File: config.mk
export PLATFORM = asap7
export DESIGN_NAME = stopwatch_counter
export DESIGN_NICKNAME = d
export VERILOG_FILES = /design/src/rtl/stopwatch_counter.sv
export SDC_FILE = /design/constraint.sdc
export NUM_CORES = 1
export LEC_CHECK = 0
export ABC_AREA = 1
export BUFFER_PORTS_ARGS = -buffer_cell BUFx2_ASAP7_75t_R
export CAP_MARGIN = 10
export CORE_ASPECT_RATIO = 2
export CORE_MARGIN = 1.2
export CORE_UTILIZATION = 65
export CORNER = TC
export CTS_CLUSTER_DIAMETER = 30
export CTS_CLUSTER_SIZE = 12
export DETAILED_ROUTE_END_ITERATION = 8
export MAX_ROUTING_LAYER = M5
export PLACE_DENSITY_LB_ADDON = 0.3
export SETUP_SLACK_MARGIN = 20.0
export SYNTH_ARGS = -nofsm -noshare
export SYNTH_HDL_FRONTEND = slang
export SYNTH_SLANG_ARGS = --single-unit
File: constraint.sdc
# times in ps, capacitances in fF
create_clock -name clk_in -period 470 [get_ports clk_in]
set_input_delay 117.5 -clock clk_in [delete_from_list [all_inputs] [get_ports clk_in]]
set_output_delay 117.5 -clock clk_in [all_outputs]
set_load 1 [all_outputs]
File: src/rtl/stopwatch_counter.sv
// Stopwatch timekeeper: BCD MM:SS.cc advanced by the 100 Hz divider output, sampled as data in clk_in.
// Start/stop, lap freeze and clear controls; registered display value for the digit multiplexer.
//
// state | meaning
// IDLE  | count zero, stopped
// RUN   | counting on every tick
// PAUSE | stopped, count retained
`timescale 1ns/1ps
module stopwatch_counter #(
  parameter bit ROLL_OVER = 1'b1,
  parameter int MAX_MIN   = 59
) (
  input  logic        clk_in,
  input  logic        res,
  input  logic        ena,
  input  logic        div_in,
  input  logic        start_stop,
  input  logic        lap,
  input  logic        clear,
  output logic [23:0] digits,
  output logic        running,
  output logic        lap_active,
  output logic        overflow
);

  typedef enum logic [1:0] {IDLE, RUN, PAUSE} state_t;

  localparam logic [3:0]  MAX_MT    = 4'(MAX_MIN / 10);
  localparam logic [3:0]  MAX_MU    = 4'(MAX_MIN % 10);
  localparam logic [23:0] COUNT_MAX = {MAX_MT, MAX_MU, 4'd5, 4'd9, 4'd9, 4'd9};

  state_t      state;
  state_t      state_nxt;
  logic        div_q;
  logic        ss_q;
  logic        lap_q;
  logic        clr_q;
  logic        tick;
  logic        ss_edge;
  logic        lap_edge;
  logic        clr_edge;
  logic        at_max;
  logic [23:0] count;
  logic [23:0] count_inc;
  logic [23:0] snapshot;

  assign tick     = div_in & ~div_q;
  assign ss_edge  = start_stop & ~ss_q;
  assign lap_edge = lap & ~lap_q;
  assign clr_edge = clear & ~clr_q;
  assign at_max   = (count == COUNT_MAX);

  // Nibbles, MSB first: min_t, min_u, sec_t, sec_u, cs_t, cs_u; every carry resolves in one cycle.
  always_comb begin
    count_inc = count;
    if (count[3:0] != 4'd9) begin
      count_inc[3:0] = count[3:0] + 4'd1;
    end else begin
      count_inc[3:0] = 4'd0;
      if (count[7:4] != 4'd9) begin
        count_inc[7:4] = count[7:4] + 4'd1;
      end else begin
        count_inc[7:4] = 4'd0;
        if (count[11:8] != 4'd9) begin
          count_inc[11:8] = count[11:8] + 4'd1;
        end else begin
          count_inc[11:8] = 4'd0;
          if (count[15:12] != 4'd5) begin
            count_inc[15:12] = count[15:12] + 4'd1;
          end else begin
            count_inc[15:12] = 4'd0;
            if (count[19:16] != 4'd9) begin
              count_inc[19:16] = count[19:16] + 4'd1;
            end else begin
              count_inc[19:16] = 4'd0;
              count_inc[23:20] = count[23:20] + 4'd1;
            end
          end
        end
      end
    end
  end

  // Saturation and start_stop both act on the pre-transition state.
  always_comb begin
    state_nxt = state;
    if (!ROLL_OVER && state == RUN && tick && at_max) begin
      state_nxt = PAUSE;
    end
    if (ss_edge) begin
      case (state)
        IDLE:    state_nxt = RUN;
        RUN:     state_nxt = PAUSE;
        PAUSE:   state_nxt = RUN;
        default: state_nxt = IDLE;
      endcase
    end
  end

  always_ff @(posedge clk_in) begin
    if (res) begin
      div_q      <= 1'b0;
      ss_q       <= 1'b0;
      lap_q      <= 1'b0;
      clr_q      <= 1'b0;
      state      <= IDLE;
      running    <= 1'b0;
      count      <= '0;
      snapshot   <= '0;
      digits     <= '0;
      lap_active <= 1'b0;
      overflow   <= 1'b0;
    end else begin
      div_q  <= div_in;
      ss_q   <= start_stop;
      lap_q  <= lap;
      clr_q  <= clear;
      digits <= lap_active ? snapshot : count;
      if (clr_edge) begin
        state      <= IDLE;
        running    <= 1'b0;
        count      <= '0;
        lap_active <= 1'b0;
        overflow   <= 1'b0;
      end else if (ena) begin
        state   <= state_nxt;
        running <= (state_nxt == RUN);
        if (state == RUN && tick) begin
          if (!at_max) begin
            count <= count_inc;
          end else begin
            overflow <= 1'b1;
            if (ROLL_OVER) begin
              count <= '0;
            end
          end
        end
        // Snapshot takes the pre-increment count when a tick lands in the same cycle.
        if (lap_edge && state != IDLE) begin
          lap_active <= ~lap_active;
          if (!lap_active) begin
            snapshot <= count;
          end
        end
      end
    end
  end

endmodule

==> metrics list, run 1 <==
- Status: completed
- The count of endpoints failing hold in the final timing report was 0.
* Root Buffer: BUFx4_ASAP7_75t_R
* Deepest level of the CTS H-tree: 3
- At the pin with the least slew margin, the transition time is 185 ps.
- Relative to the synthesized area, the layout overhead comes to 10.9%.
- Count of hold buffers inserted by post-cts repair: 0
- Worst endpoint required time: between 500 and 600 ps
* Total routed wirelength: 828 µm
* F_max: roughly 3300 MHz
- Area fraction in compound gates after synthesis: 21.9%
- Reported max-cap violation count: 0
* Kind of end point of the critical path: flip-flop
- From left edge to right edge, the die measures 9.09 µm.
- Global Route M4 Usage: roughly 2.7%
- Design Area, Final: 64.5 µm²
- The synthesized design spends more area on one cell type than any other, namely DFFHQNx1_ASAP7_75t_R.
- For this design the total switching power over the nets is 87.7 µW.
- The first global-routing pass estimated 1460 µm of wire.
- Setup repair after global routing left no endpoint under its margin.
- Min-delay worst type: reg2reg
* Antenna Diode Count: 0
* Initial Utilization: 66.2%
* Reported leakage power: just under 60 nW
- The floorplan step defined a die boundary enclosing roughly 140 µm².
* Number of buffers inserted during clock tree synthesis: 9
- Cells traversed along the worst timing path: BUFx2, AND3x1, OA21x2, NAND2x1, BUFx6f, OAI21x1, AOI21x1
- Setup violations remaining at the end of the flow were counted as 0.
* Final total power: 383 µW
- In the routed layout, each cell is associated on average with a via count of 5.89.
- Top-area cell type share of the netlist area: 40.6%
- In the global route stage, M2 resource usage came out at 14.9%.
- In this run the core area contains 49 standard-cell rows.
- Synthesis produced a netlist with a net count of 456.
- Crit path arrival time: 356 ps
- CP Class: in2reg
- Synthesis instantiated 27 different standard cells from the library.
* Predominant post-synthesis flop cell: DFFHQNx1_ASAP7_75t_R
- Clock-pin slew was measured on the worst setup and hold paths at 26 ps.
* DRC errors left: 0
- Counting flops with an async set or reset pin after synthesis yields a share of 0%.
- CP delay by family, top: simple AND/OR/NAND/NOR gates
- The cell count after synthesis came out at between 400 and 500.
- After synthesis, the most frequently instantiated cells are DFFHQNx1_ASAP7_75t_R, AOI21x1_ASAP7_75t_R, INVx1_ASAP7_75t_R.
- Fraction of final layout cells with drive strength greater than 1: between 20% and 30%
* Top cells by area in the synthesized netlist: DFFHQNx1_ASAP7_75t_R, AOI21x1_ASAP7_75t_R, NOR2x1_ASAP7_75t_R, NAND2x1_ASAP7_75t_R, OAI21x1_ASAP7_75t_R
* Fraction of power consumed by the clock network: around two fifths
- Number of vias in the routed layout: 3423
- Max IR drop VDD: 1.75 mV
* Adder-Cell Fraction of Synth Area: 0%
- Synthesis Warnings: 1
- STA classifies the critical path startpoint as an input port.
- In this run the remaining antenna-violating nets after routing total 0.
* Part of the total power dissipated in sequential elements: a little over half
* Cell with the most instances after synthesis: DFFHQNx1_ASAP7_75t_R
- Summing the areas of all and, or, nand and nor instances in the mapped netlist gives 27.4% of the synthesized area.
* Initial DRT Pass Iterations: 3
- The via count of the first global-routing pass came to 3480.
* Global route total overflow: 0
- IO Port Bufs: 33
- The core region is 87.9 µm².
- CTS tree: built
* Most used routing layer: M3
- Once the clock tree was built, the resizer swapped 0 gates to a different size.
- Hold timing on the final database bottoms out at a slack of between 50 and 60 ps.
- Synth Register Bits: just over 80
- In this design, the stage delay of the slowest critical-path cell is between 60 and 70 ps.
* Buffer count from post-CTS setup fixing: 0
* Final net count: 485
* Clock network latency to the later pin of the worst-skew pair: about 64 ps
- Global routing consumed, on the M3 layer, 17.4% of the routing resources.
- The first routing iteration left 91 violations.
- Worst-case headroom to the max-slew limit: approximately 42%
- Wirelength per Cell: ~1.4 µm
- Total half-perimeter wirelength after legalization and detailed placement: 641 µm
- On the critical path, the stage with the largest delay is an instance of NAND2x1_ASAP7_75t_R.
- Fraction of power spent switching nets: between 20% and 30%
- Maximum count of clock buffers along a single path: 2
- The clock arrives with between 4 and 5 ps of skew.
- Cell Area, Placed: 62.3 µm²
- Final Max Slew Viols: 0
- Xor and xnor area share after synthesis: about 2.5%
- Combinational logic burns roughly 5% of the power.
- Setup total negative slack on the finished layout was measured at 0 ps.
- Summing the sequential cell areas from Yosys gives between 40% and 50% of the chip area.
- Gr usage total: 10.3%
- Mean post-synth cell area: 0.130 µm²
- Routability cong.: 0.524
- Clock net sink count: 81
- Part of the cycle the worst path needs: 65.3%
* Cell internal power dissipation: roughly 300 µW
- I/O Pins: 34
- Post-synthesis cell area: 58.2 µm²
* Largest family of logic cells by synthesized area: simple AND/OR/NAND/NOR gates
* Floorplan die height: 15.8 µm
- Power Density: 5940 mW/mm²
- Clock period minus worst slack: slightly above 300 ps
- The number of buffers and inverters on the critical path is 2.
- Worst-path maximum fanout: 26
* Largest net degree at the start of global routing: 52
==> cell families (layout without fill, tap and decap cells) <==
family / count (synthesis) / count (layout)
AOI/OAI and AO/OA: 118 / 118
xor gates and xnor gates: 9 / 9
buffers and inverters: 80 / 114
DFF: 81 / 81
and+or+nand+nor: 161 / 161
==> power groups by stage <==
stage	sequential, mW	clock (mW)	combinational, mW
after global routing	0.207	0.164	0.0203
after floorplan	0.216	0	0.0170
after detailed placement	0.216	0	0.0192
after global placement	0.216	0	0.0189
after CTS	0.207	0.158	0.0193
final	0.207	0.157	0.0192
==> metal layers <==
metal / wire [µm] / share of wire (%)
M7: 0 / 0
M6: 0 / 0
M5: 28 / 3.4
M4: 46 / 5.6
M3: 455 / 55
M2: 297 / 36
==> cell usage in the layout, fill, tap and decap left out, drive strengths merged, types with 8 or more instances in the layout <==
master,synthesis,routed
DFFHQN,81,81
NOR2,54,54
BUF,20,50
AND2,33,33
AOI21,51,51
INV,60,64
NAND3,9,9
AO21,31,31
NAND2,50,50
OAI21,29,29
XOR2,8,8
==> final cells by class <==
class                   instances  area (µm²)
clock inverters                 4       0.350
fillers                       466        23.3
clock buffers                  12        1.87
flip-flops and latches         81        23.6
inverters                      60        2.81
repair buffers                 38        2.90
well taps                      98        2.86
multi-input cells             288        30.1
==> flip-flops by register name, summed over array words and instances, names as in the netlist <==
register,count
clr_q,1
count,24
digits,24
div_q,1
lap_active,1
lap_q,1
overflow,1
running,1
snapshot,24
ss_q,1
state,2
==> path summary, 6_finish.rpt <==
path,slack (ps),start,endpoint,cells after the start
worst min register to register,53,snapshot[8]$_SDFFE_PP0P_,snapshot[8]$_SDFFE_PP0P_,1
worst max register to register,171,state[0]$_SDFFE_PP0P_,snapshot[12]$_SDFFE_PP0P_,6
worst min-delay path,53,snapshot[8]$_SDFFE_PP0P_,snapshot[8]$_SDFFE_PP0P_,1
worst max-delay path,163,ena,snapshot[12]$_SDFFE_PP0P_,7
==> metrics by stage <==
step / setup WS (ps) / instances / util, %
final: 163 / 581 / 73.5
after global routing: 161 / 581 / 73.5
after CTS: 171 / 581 / 73.5
after detailed placement: 99.4 / 565 / 70.9
after global placement: 104 / 565 / 70.9
after floorplan: 178 / 449 / -
Note: power is estimated with default switching activity, not from simulation.
==> run 2, diff against run 1 <==
Settings changed: ABC_AREA 1 to 0, CORE_UTILIZATION 65 to 59.
Clock period 470 ps to 300 ps, I/O delays scaled along.
==> metrics list, run 2 <==
- The tree built by TritonCTS fans out to just over 80 sinks.
* Post-synthesis cell area: between 50 and 60 µm²
- Predominant post-synthesis flop cell: DFFHQNx1_ASAP7_75t_R
- Gate count of the mapped netlist: between 300 and 400
* Number of vias in the routed layout: between 3000 and 4000
- Gr usage total: 10.7%
- Adder-Cell Fraction of Synth Area: 0%
- The first global-routing pass estimated 1440 µm of wire.
- Min-delay worst type: in2reg
- Worst-case headroom to the max-slew limit: 64.2%
- Site row count: 47
- For this run, design rule violations remaining after detail routing come to 0.
- Clock period minus worst slack: approximately 280 ps
* Initial DRT Pass Iterations: 4
- The critical path is of the reg2reg type.
- Number of filler cells placed in the layout: between 400 and 500
- Final net count: between 400 and 500
- Largest family of logic cells by synthesized area: simple AND/OR/NAND/NOR gates
- During placement, the flow inserted port buffers numbering 33.
* Setup violation total in the final timing report: 0
* Core Box Area: approximately 82 µm²
* Crit path arrival time: around 340 ps
* Area taken by flip-flops and latches: 23.6 µm²
* Most area-hungry cell type in the Yosys netlist: DFFHQNx1_ASAP7_75t_R
- Total routed wirelength: 882 µm
- Largest net degree at the start of global routing: 53
* Deepest level of the CTS H-tree: 3
* Largest registers: count: 24 flops, digits: 24 flops, snapshot: 24 flops
- Mean post-synth cell area: 0.133 µm²
- The top cell type by area accounts for 46.8% of the synthesized area.
- Leaving out fill and tap cells, the most frequent cell in the layout is DFFHQNx1_ASAP7_75t_R.
* Count of unique library cells instantiated by Yosys: 28
- Number of buffer and inverter stages on the critical path: 1
- Drt via density: roughly 6.2
- Once detail routing completed, the nets flagged for antenna violations numbered 0.
- Status: completed
* Wirelength per Cell: between 1.5 and 2 µm
- For the pin with the worst max-slew slack, the measured transition is 115 ps.
* Fin util: roughly 72%
- Floorplan die height: about 15 µm
- Die extent in x: between 8 and 9 µm
- Top library cells by usage in the layout, fill and taps aside: DFFHQNx1_ASAP7_75t_R, NAND2x1_ASAP7_75t_R, OA211x2_ASAP7_75t_R
- The worst setup path is launched from a flip-flop.
* Final Max Slew Viols: 0
- For the final database, setup skew stands at 3.35 ps.
- Kind of end point of the critical path: flip-flop
- Initial Utilization: 61.3%
- Power Density: ~9000 mW/mm²
- Synth Register Bits: 81
* Maximum count of clock buffers along a single path: 2
- The number of nets in the synthesized netlist is 385.
* Hold violation count in the final report: 0
- Detailed placement ended at an HPWL of approximately 650 µm.
* Global route total overflow: 0
- Routability cong.: 0.498
- CTS tree: built
- Area delta synth->final: 17.0%
- On the critical path, the stage with the largest delay is an instance of OR4x2_ASAP7_75t_R.
* Max IR drop VDD: 2.27 mV
* F_max: about 3600 MHz
- For this run, the slowest stage of the critical path takes 60 ps.
* Fraction of final layout cells with drive strength greater than 1: 41.3%
- I/O Pins: 34
* Number of buffers inserted during clock tree synthesis: 9
- Clock network latency to the later pin of the worst-skew pair: 63 ps
- Cell with the most instances after synthesis: DFFHQNx1_ASAP7_75t_R
* Total area of multi-input combinational cells: roughly 23 µm²
* Top cells by area in the synthesized netlist: DFFHQNx1_ASAP7_75t_R, OA211x2_ASAP7_75t_R, NAND2x1_ASAP7_75t_R, INVx1_ASAP7_75t_R, BUFx2_ASAP7_75t_R
- Of the total synthesized cell area, the portion taken by XOR and XNOR cells is 3.58%.
- The analysis attributes to cell leakage a power of 60.8 nW.
- The via count of the first global-routing pass came to 3286.
- Post-synthesis async set-or-reset flop share: 0%
* Cell occurring most often along the worst timing path: OA21x2_ASAP7_75t_R
- For this run, the number of Yosys warnings is 1.
- Adding up every negative setup slack in the final design gives 0 ps.
- 0 antenna diodes ended up in the layout.
- Setup repair after global routing could not meet its margin everywhere.
* Clock-pin slew reported for the worst setup and hold paths after clock tree synthesis: approximately 23 ps
- Top post-synthesis cells by count: DFFHQNx1_ASAP7_75t_R, NAND2x1_ASAP7_75t_R, INVx1_ASAP7_75t_R
* Reported max-cap violation count: 0
- After layout, the worst path uses 92.7% of the clock period.
* Worst endpoint required time: 360 ps
- Non-Filler Instances: around 530
- # placed instances: 514
- Share of the yosys chip area belonging to registers: 46.8%
* Root Buffer: BUFx4_ASAP7_75t_R
- The die covers between 100 and 150 µm².
* Worst-path maximum fanout: 7
- Summing the areas of all compound-gate instances in the mapped netlist gives 17.5% of the synthesized area.
- CP delay by family, top: simple AND/OR/NAND/NOR gates
- Of the total synthesized cell area, the portion taken by AND, OR, NAND and NOR gates is 23.6%.
- Cells traversed along the worst timing path: INVx1, OR4x1, OR4x2, OR3x1, OA21x2, OA21x2
* Iteration-0 DRC Markers: 54
-- run 2: final timing paths --
kind | from | depth (start not counted) | end | slack [ps]
setup / recovery | count[6]$_SDFFE_PP0P_ | 6 | count[19]$_SDFFE_PP0P_ | 22
hold / removal | lap | 2 | lap_q$_SDFF_PP0_ | 33
setup reg to reg | count[6]$_SDFFE_PP0P_ | 6 | count[19]$_SDFFE_PP0P_ | 22
hold reg to reg | count[22]$_SDFFE_PP0P_ | 1 | count[22]$_SDFFE_PP0P_ | 55
-- run 2: layout make-up --
type,count,share of cell area (%)
flip-flops and latches,81,40.0
multi-input cells,218,38.4
repair buffers,69,9.81
well taps,94,4.65
inverters,56,4.45
clock buffers,12,2.37
clock inverters,2,0.247
-- run 2: through the flow --
step           area (µm²)  hold slack (ps)  setup WS [ps]  power (mW)
2_1_floorplan        50.5             52.6           14.3       0.358
3_3_place_gp         56.9             54.1          -24.0       0.363
3_5_place_dp         56.9             54.8          -25.2       0.364
4_1_cts              58.4             30.4           20.5       0.543
5_1_grt              59.0             27.8           16.6       0.555
6_report             59.0             32.5           21.9       0.542
-- run 2: logic make-up (layout without fill, tap and decap cells) --
group,after synthesis,after routing
buffers and inverters,79,139
flip-flops,81,81
AO/OA/AOI/OAI,77,77
XOR/XNOR,11,11
AND/OR/NAND/NOR,130,130
-- run 2: timing repair --
item / CTS / global route
setup endpoints to repair: 2 / 7
gates cloned: 0 / 0
resized for setup: 1 / 4
setup buffers: 0 / 4
hold buffers: 0 / 0
pin swaps: 2 / 5
-- run 2: power by group --
group          total, mW  internal [mW]  leakage (nW)  switching (mW)
Clock              0.191         0.0877          1.91           0.103
Combinational     0.0253         0.0114          41.1          0.0139
Sequential         0.326          0.323          17.8         0.00264
-- run 2: metal layers --
| metal | track usage [%] | up-vias | wire length (µm) |
|---|---|---|---|
| M7 | - | - | 0 |
| M6 | - | 0 | 0 |
| M5 | 4.02 | 0 | 45 |
| M4 | 2.60 | 35 | 41 |
| M3 | 19.4 | 104 | 514 |
| M2 | 13.4 | 1813 | 280 |
| M1 | - | 1365 | - |
==> run 3, diff against run 2 <==
Settings changed: REMOVE_ABC_BUFFERS from default to 1.
==> metrics list, run 3 (same netlist as run 2, synthesis figures left out) <==
* Routability cong.: around 0.54
- Clock-pin slew reported for the worst setup and hold paths after clock tree synthesis: ~23 ps
* Clock network latency to the later pin of the worst-skew pair: approximately 63 ps
* F_max: 3580 MHz
- Clock period minus worst slack: 279 ps
- Cell depth of the worst flop-to-flop path: 6
- Total routed wirelength: 828 µm
- Cell Area, Placed: 56.8 µm²
- Hold violation count in the final report: 0
- Iteration-0 DRC Markers: 92
* Floorplan die height: 15.5 µm
* Maximum count of clock buffers along a single path: 2
- The via count of the first global-routing pass was 3258.
- IO Port Bufs: 33
- Antenna Diode Count: 0
- The multi-input combinational cells in the finished layout cover a total of about 23 µm².
- Unrepaired setup endpoints after global routing: yes
- The path class of the tightest hold or removal check is in2reg.
- Global routing used about 14% of the available M2 tracks.
- Across every metal layer, demand over resource in global routing totals roughly a tenth.
- Worst setup skew after layout: slightly above 4 ps
- Final net count: 449
* Initial Utilization: 61.3%
- Number of vias in the routed layout: 3326
* Reg-to-reg critical path startpoint: count[9]$_SDFFE_PP0P_
* Largest registers: count: 24 flops, digits: 24 flops, snapshot: 24 flops
- Global Route M4 Usage: under 10%
- The area growth from synthesis to layout is 18.4%.
* Worst endpoint required time: 360 ps
- The first global-routing pass estimated roughly 1400 µm of wire.
- The flow ran to the end, and the final reports show no timing, DRC or antenna violations.
- Max IR drop VDD: 3.04 mV
- The analysis attributes to cell leakage a power of between 60 and 70 nW.
* Minimum setup slack in the final design: a little over 20 ps
- In this run the number of H-tree levels came out at 3.
- Root Buffer: BUFx4_ASAP7_75t_R
- The die covers between 100 and 150 µm².
* Core Box Area: 82.2 µm²
- Global route total overflow: 0
- The floorplan has 47 rows.
* Total half-perimeter wirelength after legalization and detailed placement: 609 µm
- Part of the cycle the worst path needs: 93.1%
- Worst-path maximum fanout: 7
- Area taken by flip-flops and latches: 23.6 µm²
* Fraction of final layout cells with drive strength greater than 1: about two fifths
* Largest net degree at the start of global routing: 53
- Internal reg-to-reg setup slack: 21 ps
- The finished cells cover 59.7 µm².
* Clock net sink count: 81
- Dividing the detail-routed wire length by the instance count gives 1.53 µm.
- Dividing the detail-routed via count by the number of cells gives 6.15.
* Capturing point of the worst reg2reg path: count[19]$_SDFFE_PP0P_
* Power Density: 9680 mW/mm²
* Post-placement worst setup slack: -21.7 ps
* I/O Pins: 34
* Worst setup path endpoint: count[19]$_SDFFE_PP0P_
- Worst-case headroom to the max-slew limit: 69.4%
- Clock tree synthesis inserted a total of 9 buffers.
- At the pin with the least slew margin, the transition time is 97.8 ps.
* Reported max-cap violation count: 0
- The worst setup path is launched from a flip-flop.
- Setup violations remaining at the end of the flow were counted as 0.
- Top library cells by usage in the layout, fill and taps aside: DFFHQNx1_ASAP7_75t_R, NAND2x1_ASAP7_75t_R, INVx1_ASAP7_75t_R, OA211x2_ASAP7_75t_R, BUFx3_ASAP7_75t_R
* Most used routing layer: M3
- After detailed routing, the number of remaining DRC violations is 0.
- Worst setup path startpoint: count[9]$_SDFFE_PP0P_
- Before antenna repair, the detailed router went through 2 iterations.
- Data arrives at the worst endpoint at 339 ps.
- Final total power: approximately 580 µW
* Antenna-violating nets left: 0
- TritonCTS built the clock tree.
* Count of hold buffers inserted by post-cts repair: 0
- Number of filler cells placed in the layout: approximately 430
* Kind of end point of the critical path: flip-flop
* CP Class: reg2reg
- Final Max Slew Viols: 0
- For this run, global-route usage on M3 was measured as roughly 17%.
- Die extent in x: approximately 9 µm
- Most common cell after layout, fill and taps aside: DFFHQNx1_ASAP7_75t_R
-- run 3: cell count changes in the layout (fill, tap and decap cells not counted), moves of 2 or more --
cell / change
BUFx4f_ASAP7_75t_R: +2
INVx1_ASAP7_75t_R: +4
INVx3_ASAP7_75t_R: -2
BUFx3_ASAP7_75t_R: +8
INVx2_ASAP7_75t_R: -3
BUFx10_ASAP7_75t_R: -2
BUFx2_ASAP7_75t_R: +2
-- run 3: timing repair --
item                       in CTS  in global routing
pin swaps                       1                  8
setup endpoints to repair       5                  5
gates resized for setup         3                  2
setup buffers                   2                  8
-- run 3: final cells by class --
type	instances	share of cell area, %
multi-input combinational	218	37.7
sequential	81	39.6
clock buffer	16	3.37
timing repair buffer	76	10.5
tap	94	4.59
inverter	56	4.25
-- run 3: power by group --
group	internal (mW)	switching, mW	leakage (nW)
combinational	0.0116	0.0136	41.8
clock	0.123	0.105	2.58
sequential	0.323	0.00263	17.8
-- run 3: layer usage --
layer  wire length (µm)  share of wire, %
M2                  274                33
M3                  471                57
M4                   48               5.8
M5                   34               4.1
M6                    0                 0
M7                    0                 0
-- run 3: critical path: stages, from the launching register on --
cell and delay (ps):
DFFHQNx1_ASAP7_75t_R 66, INVx4_ASAP7_75t_R 11, OR4x1_ASAP7_75t_R 42, OR4x2_ASAP7_75t_R 59, OR3x1_ASAP7_75t_R 43, OA21x2_ASAP7_75t_R 29, OA21x2_ASAP7_75t_R 23
-- run 3: how the worst min path moves through the flow --
stage / start / end / slack, ps / cells past startpoint
after floorplan: count[22]$_SDFFE_PP0P_ / count[22]$_SDFFE_PP0P_ / 53 / 1
after global placement: count[22]$_SDFFE_PP0P_ / count[22]$_SDFFE_PP0P_ / 54 / 1
after detailed placement: count[22]$_SDFFE_PP0P_ / count[22]$_SDFFE_PP0P_ / 55 / 1
after CTS: lap / lap_q$_SDFF_PP0_ / 29 / 2
after global routing: lap / lap_q$_SDFF_PP0_ / 27 / 2
final: lap / lap_q$_SDFF_PP0_ / 31 / 2
-- run 3: per-stage QoR --
step                      hold WS (ps)  setup TNS [ps]  util, %  std cells
after floorplan                   52.6            -892        -        355
after global placement            54.1           -73.0     69.0        515
after detailed placement          55.2            -106     69.0        515
after CTS                         29.1               0     71.8        533
after global routing              26.6               0     72.6        541
final                             30.5               0     72.6        541
